==> src/rtl/sensor_input_conditioner.sv <==
// Irrigation front end: synchronises and debounces sensor and selector pins, then filters water-level faults.
// Optional macro SELECTOR_REPEAT_EN makes a held selector re-fire its pulse every 4*DEBOUNCE_COUNT ticks.
module sensor_input_conditioner #(
  parameter int SAMPLE_DIV     = 50000,
  parameter int DEBOUNCE_COUNT = 4,
  parameter int FAULT_HOLD     = 8
) (
  input  logic clock,
  input  logic reset_n,
  input  logic low_water_level_raw,
  input  logic mid_water_level_raw,
  input  logic high_water_level_raw,
  input  logic earth_humidity_raw,
  input  logic air_humidity_raw,
  input  logic low_temperature_raw,
  input  logic selector_raw,
  output logic low_water_level,
  output logic mid_water_level,
  output logic high_water_level,
  output logic earth_humidity,
  output logic air_humidity,
  output logic low_temperature,
  output logic selector_pulse,
  output logic sensor_changed,
  output logic water_fault
);

  localparam int TW = $clog2(SAMPLE_DIV);
  localparam int DW = $clog2(DEBOUNCE_COUNT + 1);
  localparam int HW = $clog2(FAULT_HOLD + 1);
  localparam logic [TW-1:0] TICK_LAST = TW'(SAMPLE_DIV - 1);
  localparam logic [DW-1:0] DB_LAST   = DW'(DEBOUNCE_COUNT - 1);
  localparam logic [HW-1:0] HOLD_LAST = HW'(FAULT_HOLD - 1);

  typedef enum logic [1:0] {
    ST_OK,
    ST_SUSPECT,
    ST_FAULT,
    ST_RECOVER
  } fault_state_t;

  // Channel order: low, mid, high, earth, air, low_temp, selector.
  logic [6:0]    raw_bus;
  logic [6:0]    sync1;
  logic [6:0]    sync2;
  logic [6:0]    stable;
  logic [6:0]    upd;
  logic [DW-1:0] db_cnt [7];
  logic [TW-1:0] tick_cnt;
  logic          tick;
  logic          repeat_fire;
  logic          inconsistent;
  fault_state_t  state;
  fault_state_t  next_state;
  logic [HW-1:0] hold;
  logic [HW-1:0] next_hold;

  assign raw_bus = {selector_raw, low_temperature_raw, air_humidity_raw, earth_humidity_raw,
                    high_water_level_raw, mid_water_level_raw, low_water_level_raw};

  always_ff @(posedge clock or negedge reset_n) begin
    if (!reset_n) begin
      sync1 <= '0;
      sync2 <= '0;
    end else begin
      sync1 <= raw_bus;
      sync2 <= sync1;
    end
  end

  assign tick = (tick_cnt == TICK_LAST);

  always_ff @(posedge clock or negedge reset_n) begin
    if (!reset_n) begin
      tick_cnt <= '0;
    end else if (tick) begin
      tick_cnt <= '0;
    end else begin
      tick_cnt <= tick_cnt + 1'b1;
    end
  end

  // A channel accepts its new level on the tick that completes the run of differing samples.
  always_comb begin
    upd = '0;
    for (int i = 0; i < 7; i++) begin
      upd[i] = tick && (sync2[i] != stable[i]) && (db_cnt[i] == DB_LAST);
    end
  end

  always_ff @(posedge clock or negedge reset_n) begin
    if (!reset_n) begin
      stable <= '0;
      for (int i = 0; i < 7; i++) begin
        db_cnt[i] <= '0;
      end
    end else if (tick) begin
      for (int i = 0; i < 7; i++) begin
        if (sync2[i] == stable[i]) begin
          db_cnt[i] <= '0;
        end else if (upd[i]) begin
          stable[i] <= sync2[i];
          db_cnt[i] <= '0;
        end else begin
          db_cnt[i] <= db_cnt[i] + 1'b1;
        end
      end
    end
  end

`ifdef SELECTOR_REPEAT_EN
  localparam int RPT = 4 * DEBOUNCE_COUNT;
  localparam int RW  = $clog2(RPT + 1);
  localparam logic [RW-1:0] RPT_LAST = RW'(RPT - 1);

  logic [RW-1:0] rpt_cnt;

  assign repeat_fire = tick && stable[6] && !upd[6] && (rpt_cnt == RPT_LAST);

  always_ff @(posedge clock or negedge reset_n) begin
    if (!reset_n) begin
      rpt_cnt <= '0;
    end else if (!stable[6] || upd[6]) begin
      rpt_cnt <= '0;
    end else if (tick) begin
      rpt_cnt <= repeat_fire ? '0 : rpt_cnt + 1'b1;
    end
  end
`else
  assign repeat_fire = 1'b0;
`endif

  always_ff @(posedge clock or negedge reset_n) begin
    if (!reset_n) begin
      sensor_changed <= 1'b0;
      selector_pulse <= 1'b0;
    end else begin
      sensor_changed <= |upd[5:0];
      selector_pulse <= (upd[6] && sync2[6]) || repeat_fire;
    end
  end

  // Evaluated on the levels held before this tick's debounce updates land.
  assign inconsistent = (stable[2] & ~stable[1]) | (stable[1] & ~stable[0]);

  always_comb begin
    next_state = state;
    next_hold  = hold;
    if (tick) begin
      case (state)
        ST_OK: begin
          if (inconsistent) begin
            next_state = ST_SUSPECT;
            next_hold  = HW'(1);
          end
        end
        ST_SUSPECT: begin
          if (!inconsistent) begin
            next_state = ST_OK;
            next_hold  = '0;
          end else if (hold >= HOLD_LAST) begin
            next_state = ST_FAULT;
            next_hold  = '0;
          end else begin
            next_hold = hold + 1'b1;
          end
        end
        ST_FAULT: begin
          if (!inconsistent) begin
            next_state = ST_RECOVER;
            next_hold  = HW'(1);
          end
        end
        ST_RECOVER: begin
          if (inconsistent) begin
            next_state = ST_FAULT;
            next_hold  = '0;
          end else if (hold >= HOLD_LAST) begin
            next_state = ST_OK;
            next_hold  = '0;
          end else begin
            next_hold = hold + 1'b1;
          end
        end
        default: begin
          next_state = ST_OK;
          next_hold  = '0;
        end
      endcase
    end
  end

  always_ff @(posedge clock or negedge reset_n) begin
    if (!reset_n) begin
      state       <= ST_OK;
      hold        <= '0;
      water_fault <= 1'b0;
    end else begin
      state       <= next_state;
      hold        <= next_hold;
      water_fault <= (next_state == ST_FAULT) || (next_state == ST_RECOVER);
    end
  end

  assign low_water_level  = stable[0];
  assign mid_water_level  = stable[1];
  assign high_water_level = stable[2];
  assign earth_humidity   = stable[3];
  assign air_humidity     = stable[4];
  assign low_temperature  = stable[5];

endmodule

==> config.mk <==
export PLATFORM = ihp-sg13g2
export DESIGN_NAME = sensor_input_conditioner
export DESIGN_NICKNAME = d
export VERILOG_FILES = /design/src/rtl/sensor_input_conditioner.sv
export SDC_FILE = /design/constraint.sdc
export NUM_CORES = 1
export LEC_CHECK = 0
export BUFFER_PORTS_ARGS = -buffer_cell sg13g2_buf_2
export CORE_MARGIN = 20
export CORE_UTILIZATION = 56
export CTS_CLUSTER_SIZE = 8
export DETAILED_ROUTE_END_ITERATION = 10
export PLACE_DENSITY = 0.87
export REMOVE_ABC_BUFFERS = 1
export SLEW_MARGIN = 20
export SYNTH_ARGS = -nofsm -noshare
export SYNTH_HDL_FRONTEND = slang
export SYNTH_SLANG_ARGS = --single-unit
export TNS_END_PERCENT = 30
==> constraint.sdc <==
create_clock -name clock -period 1.6 [get_ports clock]
set_clock_uncertainty 0.15 [all_clocks]
set_input_delay 0.16 -clock clock [delete_from_list [all_inputs] [get_ports clock]]
set_output_delay 0.16 -clock clock [all_outputs]
set_load 0.1 [all_outputs]
==> impl_metrics.csv, run 1 <==
group,metric,value,unit
routing,wl_per_cell,22.4,um
synthesis,synth-seq-cells,65,
floorplanning,dieHeight,136,um
floorplanning,dieArea,18500,um^2
sta,drv_slew,0,
worst_setup_path,worstPathCellList,"or2_1, or4_1, or3_1, buf_2, buf_4, nor2_2, mux2_1",
routing,dr.pass1.iters,5,
cts,cts_setup_buffers,0,
global_routing,grt_pass1_vias,1961,
worst_setup_path,worstPathArrival,1570,ps
pwr,p_sw,0.000497,W
global_routing,grt_pass1_wl,12.1,mm
floorplanning,core,8670,um^2
sta,drv_fanout,1,
worst_setup_path,slowest_delay,250,ps
cts,clk_latency,330,ps
cells_and_area,area_growth,17.3,%
pwr,combPwrFrac,0.017,
worst_setup_path,ff2ff_setup_slack,90,ps
synthesis,ys_top_cells_by_area,"dfrbpq_1, xnor2_1, mux2_1, o21ai_1, nand2_1",
floorplanning,rows,24,
pwr,p_leak,205,nW
worst_setup_path,critPathBufInv,2,
worst_setup_path,worstReg2RegStart,"tick_cnt[11]",
worst_setup_path,path_max_fanout,8,
routing,drt_wl_total,7.38,mm
sta,worst_slew_pin_slew,270,ps
worst_setup_path,critical_path_class,"flop to flop",
hold_path,hold_depth,0,
placed_design,portBuffers,17,
synthesis,ys_types,29,
pwr,ir_drop,5.19,mV
placed_design,gp_congestion,0.467,
worst_setup_path,crit_path_end_kind,"flop",
sta,fin_crit,1510,ps
pwr,p_int,0.00300,W
routing,drtIter0Drc,170,
cts,htree_levels,4,
cts,cts.sink_count,65,
sta,fmax,0.664,GHz
sta,hold_viol,0,
routing,vias,1935,
worst_setup_path,critPathLaunchType,"flop",
global_routing,grt_max_degree,17,
hold_path,min_to,"sync2[6]",
cts,cts_made_buffers,17,
cells_and_area,num_antenna_cells,0,
cts,cts_tree,"done",
pwr,sequentialPowerShare,0.629,
routing,via_per_inst,5.88,
global_routing,antenna_found_initial,0,
cts,clock_path_buffers,2,
pwr,p_per_area,578,nW/um^2
cells_and_area,nets,325,
synthesis,synth_ff_type,"dfrbpq_1",
worst_setup_path,crit_family,"simple AND/OR/NAND/NOR gates",
floorplanning,n_tap_cell,0,
hold_path,hold_path_class,"flop to flop",
routing,drc,0,
hold_path,hp-start,"sync1[6]",
global_routing,grt_usage,0.0608,
cells_and_area,drive_gt1_frac,0.158,
sta,rsz0062_at_grt,"no",
worst_setup_path,required,1660,ps
worst_setup_path,critPathSlowestCell,"or4_1",
synthesis,ys_seq_area_frac,0.618,
cts,clk_pin_slew_worst_paths,30,ps
pwr,power,0.00349,W
synthesis,netlist.area_leader.share,0.618,
synthesis,netlist_area,5150,um^2
sta,post-route-period-util,0.941,
floorplanning,die_w,136,um
cts,cts-root-buf,"buf_4",
worst_setup_path,ff2ff_path_depth,7,
global_routing,grt_overflow,0,
run,maxCapViolCount,0,
floorplanning,boundaryPins,18,
synthesis,ys_warn_count,1,
pwr,switching_share,0.142,
worst_setup_path,rr_endpoint,"stable[5]",
run_status,violations,"fanout limit",
placed_design,hpwl,5.41,mm
synthesis,syn_inst,254,
pwr,clockPowerShare,0.354,
run_status,status,"finished with violations",
synthesis,synth_top_area_cell,"dfrbpq_1",
cells_and_area,finish.utilization,0.697,
floorplanning,initial_core_util,0.595,
routing,ant_nets,0,
synthesis,syn_avg_cell_area,20.3,um^2
sta,slew_headroom,0.892,
sta,setup_violations,0,
[state kept, by name, indices dropped and copies added, names as in the netlist]
signal and cells:
db_cnt 21, hold 3, selector_pulse 1, sensor_changed 1, stable 7, state 2
sync1 7, sync2 7, tick_cnt 16
[power by group through the flow]
stage / registers [W] / clock network, W / logic (W)
2_1_floorplan: 0.00222 / 0 / 0.0000120
3_3_place_gp: 0.00222 / 0 / 0.0000449
3_5_place_dp: 0.00222 / 0 / 0.0000475
4_1_cts: 0.00220 / 0.00127 / 0.0000595
5_1_grt: 0.00220 / 0.00133 / 0.0000643
6_report: 0.00220 / 0.00124 / 0.0000588
[worst max path at each step]
stage / depth (start not counted) / to / startpoint / slack, ps
global route: 7 / db_cnt[7] / tick_cnt[11] / 8
global placement: 6 / stable[6] / tick_cnt[11] / 140
detailed placement: 6 / stable[6] / tick_cnt[11] / 90
floorplan: 4 / stable[6] / tick_cnt[0] / -70
finish: 7 / stable[5] / tick_cnt[11] / 90
CTS: 6 / stable[6] / tick_cnt[11] / 80
[timing repair]
action | in CTS | in global routing
hold buffers | 8 | 0
endpoints found under the hold margin | 8 | 0
endpoints found under the setup margin | 0 | 3
resized for setup | 0 | 2
[layout by cell type (no fill, tap or decap), types with 2 or more instances in the layout]
cell type and count:
a21o_1 4, a21oi_1 9, and2_1 3, buf_1 19, buf_2 20, buf_4 2, buf_8 17, dfrbpq_1 65
dlygate4sd3_1 8, inv_1 31, mux2_1 10, nand2_1 22, nand2b_1 7, nand3_1 8, nand3b_1 4, nand4_1 7
nor2_1 17, nor2_2 4, nor2b_1 8, nor3_1 5, nor3_2 5, nor4_2 4, o21ai_1 20, or2_1 3
xnor2_1 16, xor2_1 7
[final cells by class]
type                            count  area [um^2]
Sequential cell                    65         3180
Multi-Input combinational cell    167         1810
Inverter                           16         87.1
Timing Repair Buffer               49          488
Clock inverter                     15         81.6
Clock buffer                       17          392
Fill cell                         382         2620
[cell usage after synthesis, types with 2 or more instances]
master     n
buf_2      2
o21ai_1   20
buf_4      2
nor2_1    17
nor3_1     6
a21oi_1    9
nor4_2     4
a21o_1     4
xor2_1     7
nor3_2     4
nor2b_1    8
or2_1      3
nand3b_1   4
dfrbpq_1  65
inv_1     16
mux2_1    10
nand3_1    8
xnor2_1   16
nand4_1    7
and2_1     3
nand2b_1   7
nand2_1   22
nor2_2     4
[worst reg2reg max path, stage by stage, from the launching register on]
cell	delay, ps
dfrbpq_1	210
or2_1	120
or4_1	250
or3_1	180
buf_2	120
buf_4	120
nor2_2	70
mux2_1	170
[layer usage]
| metal | share of wire | routed length, um | GRT usage |
|---|---|---|---|
| Metal3 | 0.38 | 2810 | 0.0858 |
| Metal5 | 0 | 0 | 0 |
| Metal4 | 0.029 | 217 | 0.00156 |
| Metal2 | 0.59 | 4360 | 0.166 |
[metrics by stage]
step | setup slack, ps | instance area, um^2 | instances | hold slack [ps] | TNS [ps]
after floorplan | -71.7 | 5070 | 248 | 33.6 | -112
after global placement | 137 | 5430 | 289 | 34.1 | 0
after detailed placement | 89.2 | 5430 | 289 | 36.2 | 0
after CTS | 76.6 | 6030 | 329 | 45.0 | 0
after global routing | 8.19 | 6040 | 329 | 47.5 | 0
final | 93.7 | 6040 | 329 | 43.0 | 0
[logic make-up after synthesis]
logic type | count (synthesis) | synth area share
buffers and inverters | 22 | 0.0320
XOR/XNOR | 23 | 0.0648
AND/OR/NAND/NOR | 101 | 0.189
flip-flops | 65 | 0.618
multiplexers | 10 | 0.0352
AO/OA/AOI/OAI | 33 | 0.0609
Power figures use the tool's default switching activity.
==> run 2, diff against run 1 <==
PLACE_DENSITY = 0.85   (was 0.87)
==> run 2 against run 1 <==
Compared with the run above: maximum frequency decreased by 1.5%; highest routed layer unchanged; largest cell class unchanged; worst setup slack got worse by 23 ps; register-to-register slack got worse by 20 ps; core utilization decreased by 0.54 points; critical path depth unchanged; clock power about the same; the flow still finishes with violations (fanout limit); largest power group unchanged.
==> impl_metrics.csv, run 2 (synthesis gave the netlist of run 1 again) <==
group,metric,value,unit
sta,worst_slew_pin_slew,310,ps
pwr,clockPowerShare,0.355,
hold_path,hold_path_class,"flop to flop",
routing,vias,1953,
cts,cts_setup_buffers,0,
sta,fmax,0.654,GHz
sta,drv_slew,0,
cells_and_area,largest_register_ffs,21,
cts,cts_resized,0,
worst_setup_path,path_max_fanout,8,
worst_setup_path,startpoint,"tick_cnt[11]",
sta,drv_fanout,1,
cts,cts_made_buffers,17,
sta,slew_headroom,0.876,
pwr,p_leak,209,nW
floorplanning,die_w,136,um
sta,post-route-period-util,0.956,
cells_and_area,nets,323,
pwr,switching_share,0.142,
floorplanning,dieHeight,136,um
worst_setup_path,required,1660,ps
sta,tns,0,ps
global_routing,grt_pass1_vias,2001,
worst_setup_path,critPathSlowestCell,"or4_1",
sta,rsz0062_at_grt,"no",
pwr,p_sw,0.000497,W
cells_and_area,drive_gt1_frac,0.147,
floorplanning,core,8670,um^2
global_routing,grt_pass1_wl,12.2,mm
cts,cts.sink_count,65,
cells_and_area,layout_common_cells,"dfrbpq_1, inv_1, nand2_1, o21ai_1, buf_1",
cells_and_area,top_regs,"db_cnt: 21 flops, tick_cnt: 16 flops",
global_routing,grt_max_degree,17,
cts,clk_pin_slew_worst_paths,30,ps
global_routing,antenna_found_initial,0,
cells_and_area,finish.utilization,0.692,
pwr,power,0.00349,W
routing,wl_per_cell,22.8,um
worst_setup_path,slowest_delay,250,ps
worst_setup_path,rr_endpoint,"db_cnt[6]",
pwr,p_per_area,583,nW/um^2
cells_and_area,num_antenna_cells,0,
floorplanning,boundaryPins,18,
cts,clock_path_buffers,2,
worst_setup_path,crit_path_end,"db_cnt[6]",
cells_and_area,final_area,6000,um^2
worst_setup_path,worstReg2RegStart,"tick_cnt[11]",
floorplanning,rows,24,
placed_design,gp_congestion,0.465,
worst_setup_path,critPathLaunchType,"flop",
placed_design,hpwl,5.48,mm
floorplanning,initial_core_util,0.595,
placed_design,dp_slack,89.3,ps
routing,drt_wl_total,7.46,mm
routing,drtIter0Drc,74,
worst_setup_path,critical_path_class,"flop to flop",
worst_setup_path,crit_path_end_kind,"flop",
worst_setup_path,crit_top_cell,"buf_1",
cts,cts-root-buf,"buf_4",
global_routing,grt_overflow,0,
cts,clk_latency,330,ps
pwr,ir_drop,5.41,mV
worst_setup_path,ff2ff_setup_slack,70,ps
pwr,p_int,0.00300,W
pwr,combPwrFrac,0.017,
cts,cts_hold_buf,8,
run,maxCapViolCount,0,
cells_and_area,top_register,"db_cnt",
sta,fin_crit,1530,ps
pwr,sequentialPowerShare,0.629,
worst_setup_path,worstPathArrival,1590,ps
routing,dr.pass1.iters,4,
hold_path,hp-start,"sync1[0]",
routing,via_per_inst,5.97,
cts,htree_levels,4,
placed_design,place_area,5390,um^2
worst_setup_path,ff2ff_path_depth,7,
worst_setup_path,worstPathCellList,"or2_1, or4_1, or3_1, buf_1, buf_1, nor3_1, a21o_1",
placed_design,portBuffers,17,
routing,ant_nets,0,
floorplanning,n_tap_cell,0,
sta,fin_ws,70.8,ps
floorplanning,dieArea,18500,um^2
sta,hold_viol,0,
cts,cts_tree,"done",
cells_and_area,final_common_cell,"dfrbpq_1",
sta,setup_violations,0,
run_status,status,"finished with violations",
global_routing,grt_usage,0.0616,
run_status,violations,"fanout limit",
routing,drc,0,
cells_and_area,area_growth,16.4,%
[run 2: changes by cell type in the layout (fill, tap and decap cells not counted), sizes merged]
cell	change
buf	-2
[run 2: critical path, delay by kind of cell (launching register included)]
family                 cells  cell delay, ps
AOI/OAI and AO/OA          1             100
and+or+nand+nor            4             670
buffers and inverters      2             300
DFF                        1             210
[run 2: area by class of cell]
type | instances | area [um^2]
Clock inverter | 15 | 81.6
Inverter | 16 | 87.1
Clock buffer | 17 | 392
Multi-Input combinational cell | 167 | 1800
Fill cell | 368 | 2670
Timing Repair Buffer | 47 | 448
Sequential cell | 65 | 3180
[run 2: worst min path at each step]
stage,endpoint,depth (start not counted)
2_1_floorplan,sync2[0],0
3_3_place_gp,sync2[5],0
3_5_place_dp,sync2[2],0
4_1_cts,sync2[6],0
5_1_grt,sync2[6],0
6_report,sync2[0],0
[run 2: metrics by stage]
stage / hold slack (ps) / std cells
floorplan: 33.6 / 248
global placement: 34.2 / 287
detailed placement: 34.2 / 287
CTS: 42.8 / 327
global route: 45.6 / 327
finish: 43.0 / 327
[run 2: power groups by stage]
stage | Clock, W | Combinational (W) | Sequential, W
after floorplan | 0 | 0.0000120 | 0.00222
after global placement | 0 | 0.0000445 | 0.00222
after detailed placement | 0 | 0.0000461 | 0.00222
after CTS | 0.00126 | 0.0000584 | 0.00220
after global routing | 0.00134 | 0.0000625 | 0.00220
final | 0.00124 | 0.0000577 | 0.00220
[run 2: metal layers]
metal   wire length, um  global-route usage
Metal5                0                   0
Metal2             4260               0.166
Metal4              200            0.000519
Metal3             3000              0.0894
==> run 3, diff against run 2 <==
CORE_UTILIZATION = 58   (was 56)
PLACE_DENSITY = 0.87   (was 0.85)
==> run 3 against run 2 <==
Compared with the run above: the run still ends with fanout limit unresolved; wire length fell by 1.1%; sequential power barely moved; design area rose by 0.33%; maximum frequency rose by 0.21%; core utilization rose by 1.3 points; critical path type unchanged; critical endpoint is now stable[6]; largest cell class unchanged; largest power group unchanged.
==> impl_metrics.csv, run 3 (synthesis gave the netlist of run 1 again) <==
group,metric,value,unit
cts,htree_levels,4,
cells_and_area,finish.utilization,0.705,
cells_and_area,area_growth,16.8,%
cells_and_area,num_antenna_cells,0,
worst_setup_path,worstPathCellList,"or2_1, or4_1, or3_1, buf_1, nor3_2, mux2_1",
placed_design,hpwl,5.23,mm
cells_and_area,nets,325,
floorplanning,n_tap_cell,0,
floorplanning,rows,24,
global_routing,grt_overflow,0,
placed_design,gp_congestion,0.468,
sta,rsz0062_at_grt,"no",
cells_and_area,layout_common_cells,"dfrbpq_1, inv_1, nand2_1, buf_2, o21ai_1",
worst_setup_path,crit_path_end_kind,"flop",
cells_and_area,drive_gt1_frac,0.155,
sta,drv_slew,0,
run_status,violations,"fanout limit",
worst_setup_path,critPathLaunchType,"flop",
routing,wl_per_cell,22.4,um
routing,via_per_inst,5.84,
sta,setup_violations,0,
cells_and_area,largest_register_ffs,21,
cts,cts_made_buffers,17,
cells_and_area,final_common_cell,"dfrbpq_1",
pwr,combPwrFrac,0.017,
routing,drc,0,
floorplanning,die_w,134,um
sta,fin_crit,1530,ps
routing,drtIter0Drc,108,
pwr,p_leak,197,nW
worst_setup_path,critical_path_class,"flop to flop",
global_routing,grt_max_degree,17,
sta,worst_slew_pin_slew,283,ps
cts,clk_pin_slew_worst_paths,30,ps
pwr,power,0.00350,W
worst_setup_path,slowest_delay,260,ps
worst_setup_path,ff2ff_path_depth,6,
run_status,status,"finished with violations",
sta,hold_viol,0,
pwr,sequentialPowerShare,0.628,
run,maxCapViolCount,0,
worst_setup_path,crit_family,"simple AND/OR/NAND/NOR gates",
hold_path,hold_depth,0,
cts,cts-root-buf,"buf_4",
floorplanning,initial_core_util,0.604,
routing,drt_wl_total,7.38,mm
cts,cts_tree,"done",
worst_setup_path,path_max_fanout,8,
pwr,clockPowerShare,0.355,
cells_and_area,top_register,"db_cnt",
cts,cts.sink_count,65,
cts,clock_path_buffers,2,
global_routing,grt_pass1_wl,12.2,mm
placed_design,portBuffers,17,
routing,ant_nets,0,
floorplanning,core,8530,um^2
sta,drv_fanout,1,
sta,tns,0,ps
worst_setup_path,worstPathArrival,1590,ps
global_routing,grt_pass1_vias,2035,
routing,dr.pass1.iters,4,
floorplanning,dieHeight,134,um
worst_setup_path,critPathSlowestCell,"or4_1",
floorplanning,boundaryPins,18,
cts,clk_latency,330,ps
cells_and_area,top_regs,"db_cnt: 21 flops, tick_cnt: 16 flops",
global_routing,antenna_found_initial,0,
pwr,p_per_area,582,nW/um^2
routing,vias,1923,
hold_path,hold_path_class,"flop to flop",
pwr,p_sw,0.000502,W
worst_setup_path,required,1660,ps
floorplanning,dieArea,18000,um^2
pwr,switching_share,0.143,
worst_setup_path,critPathBufInv,1,
sta,fmax,0.655,GHz
cts,cts_setup_buffers,0,
sta,slew_headroom,0.887,
pwr,p_int,0.00300,W
global_routing,grt_usage,0.0615,
sta,post-route-period-util,0.954,
pwr,ir_drop,4.39,mV
worst_setup_path,path_depth,6,
run 3: changes by cell type in the layout (fill, tap and decap cells not counted):
cell,change
buf_2,+3
buf_1,-1
run 3: per-stage QoR:
| stage | area, um^2 | hold WS [ps] | setup slack [ps] | std cells |
|---|---|---|---|---|
| after detailed placement | 5410 | 34.2 | 75.7 | 289 |
| after CTS | 6010 | 44.5 | 56.5 | 329 |
| after global routing | 6020 | 47.4 | 10.7 | 329 |
| after floorplan | 5070 | 33.6 | -71.7 | 248 |
| final | 6020 | 43.7 | 74.0 | 329 |
| after global placement | 5410 | 34.1 | 140 | 289 |
run 3: layout make-up:
type	instances	area [um^2]
clock inverter	15	81.6
clock buffer	17	392
timing repair buffer	49	468
multi-input combinational	167	1800
fill	374	2520
inverter	16	87.1
sequential	65	3180
run 3: final timing paths:
check,start,endpoint,slack [ps]
worst max-delay path,tick_cnt[11],stable[6],70
worst min-delay path,sync1[3],sync2[3],40
worst max register to register,tick_cnt[11],stable[6],70
worst min register to register,sync1[3],sync2[3],40
max in group asynchronous,reset_n,sync2[2],590
min in group asynchronous,reset_n,db_cnt[10],280
run 3: repair_timing:
| action | 4_1_cts | 5_1_grt |
|---|---|---|
| hold buffers | 8 | 0 |
| endpoints found under the hold margin | 10 | 0 |
| endpoints found under the setup margin | 0 | 2 |
| resized for setup | 0 | 2 |
run 3: power by group through the flow:
| stage | sequential (W) | combinational, W | clock (W) |
|---|---|---|---|
| floorplan | 0.00222 | 0.0000120 | 0 |
| global placement | 0.00222 | 0.0000447 | 0 |
| detailed placement | 0.00222 | 0.0000462 | 0 |
| CTS | 0.00220 | 0.0000585 | 0.00127 |
| global route | 0.00220 | 0.0000635 | 0.00134 |
| finish | 0.00220 | 0.0000582 | 0.00124 |
run 3: metal layers:
layer   routed length, um  GRT usage  vias up
Metal1                  -          -     1045
Metal2               4320      0.166      854
Metal3               2920     0.0900       24
Metal4                139          0        0
Metal5                  0          0        -
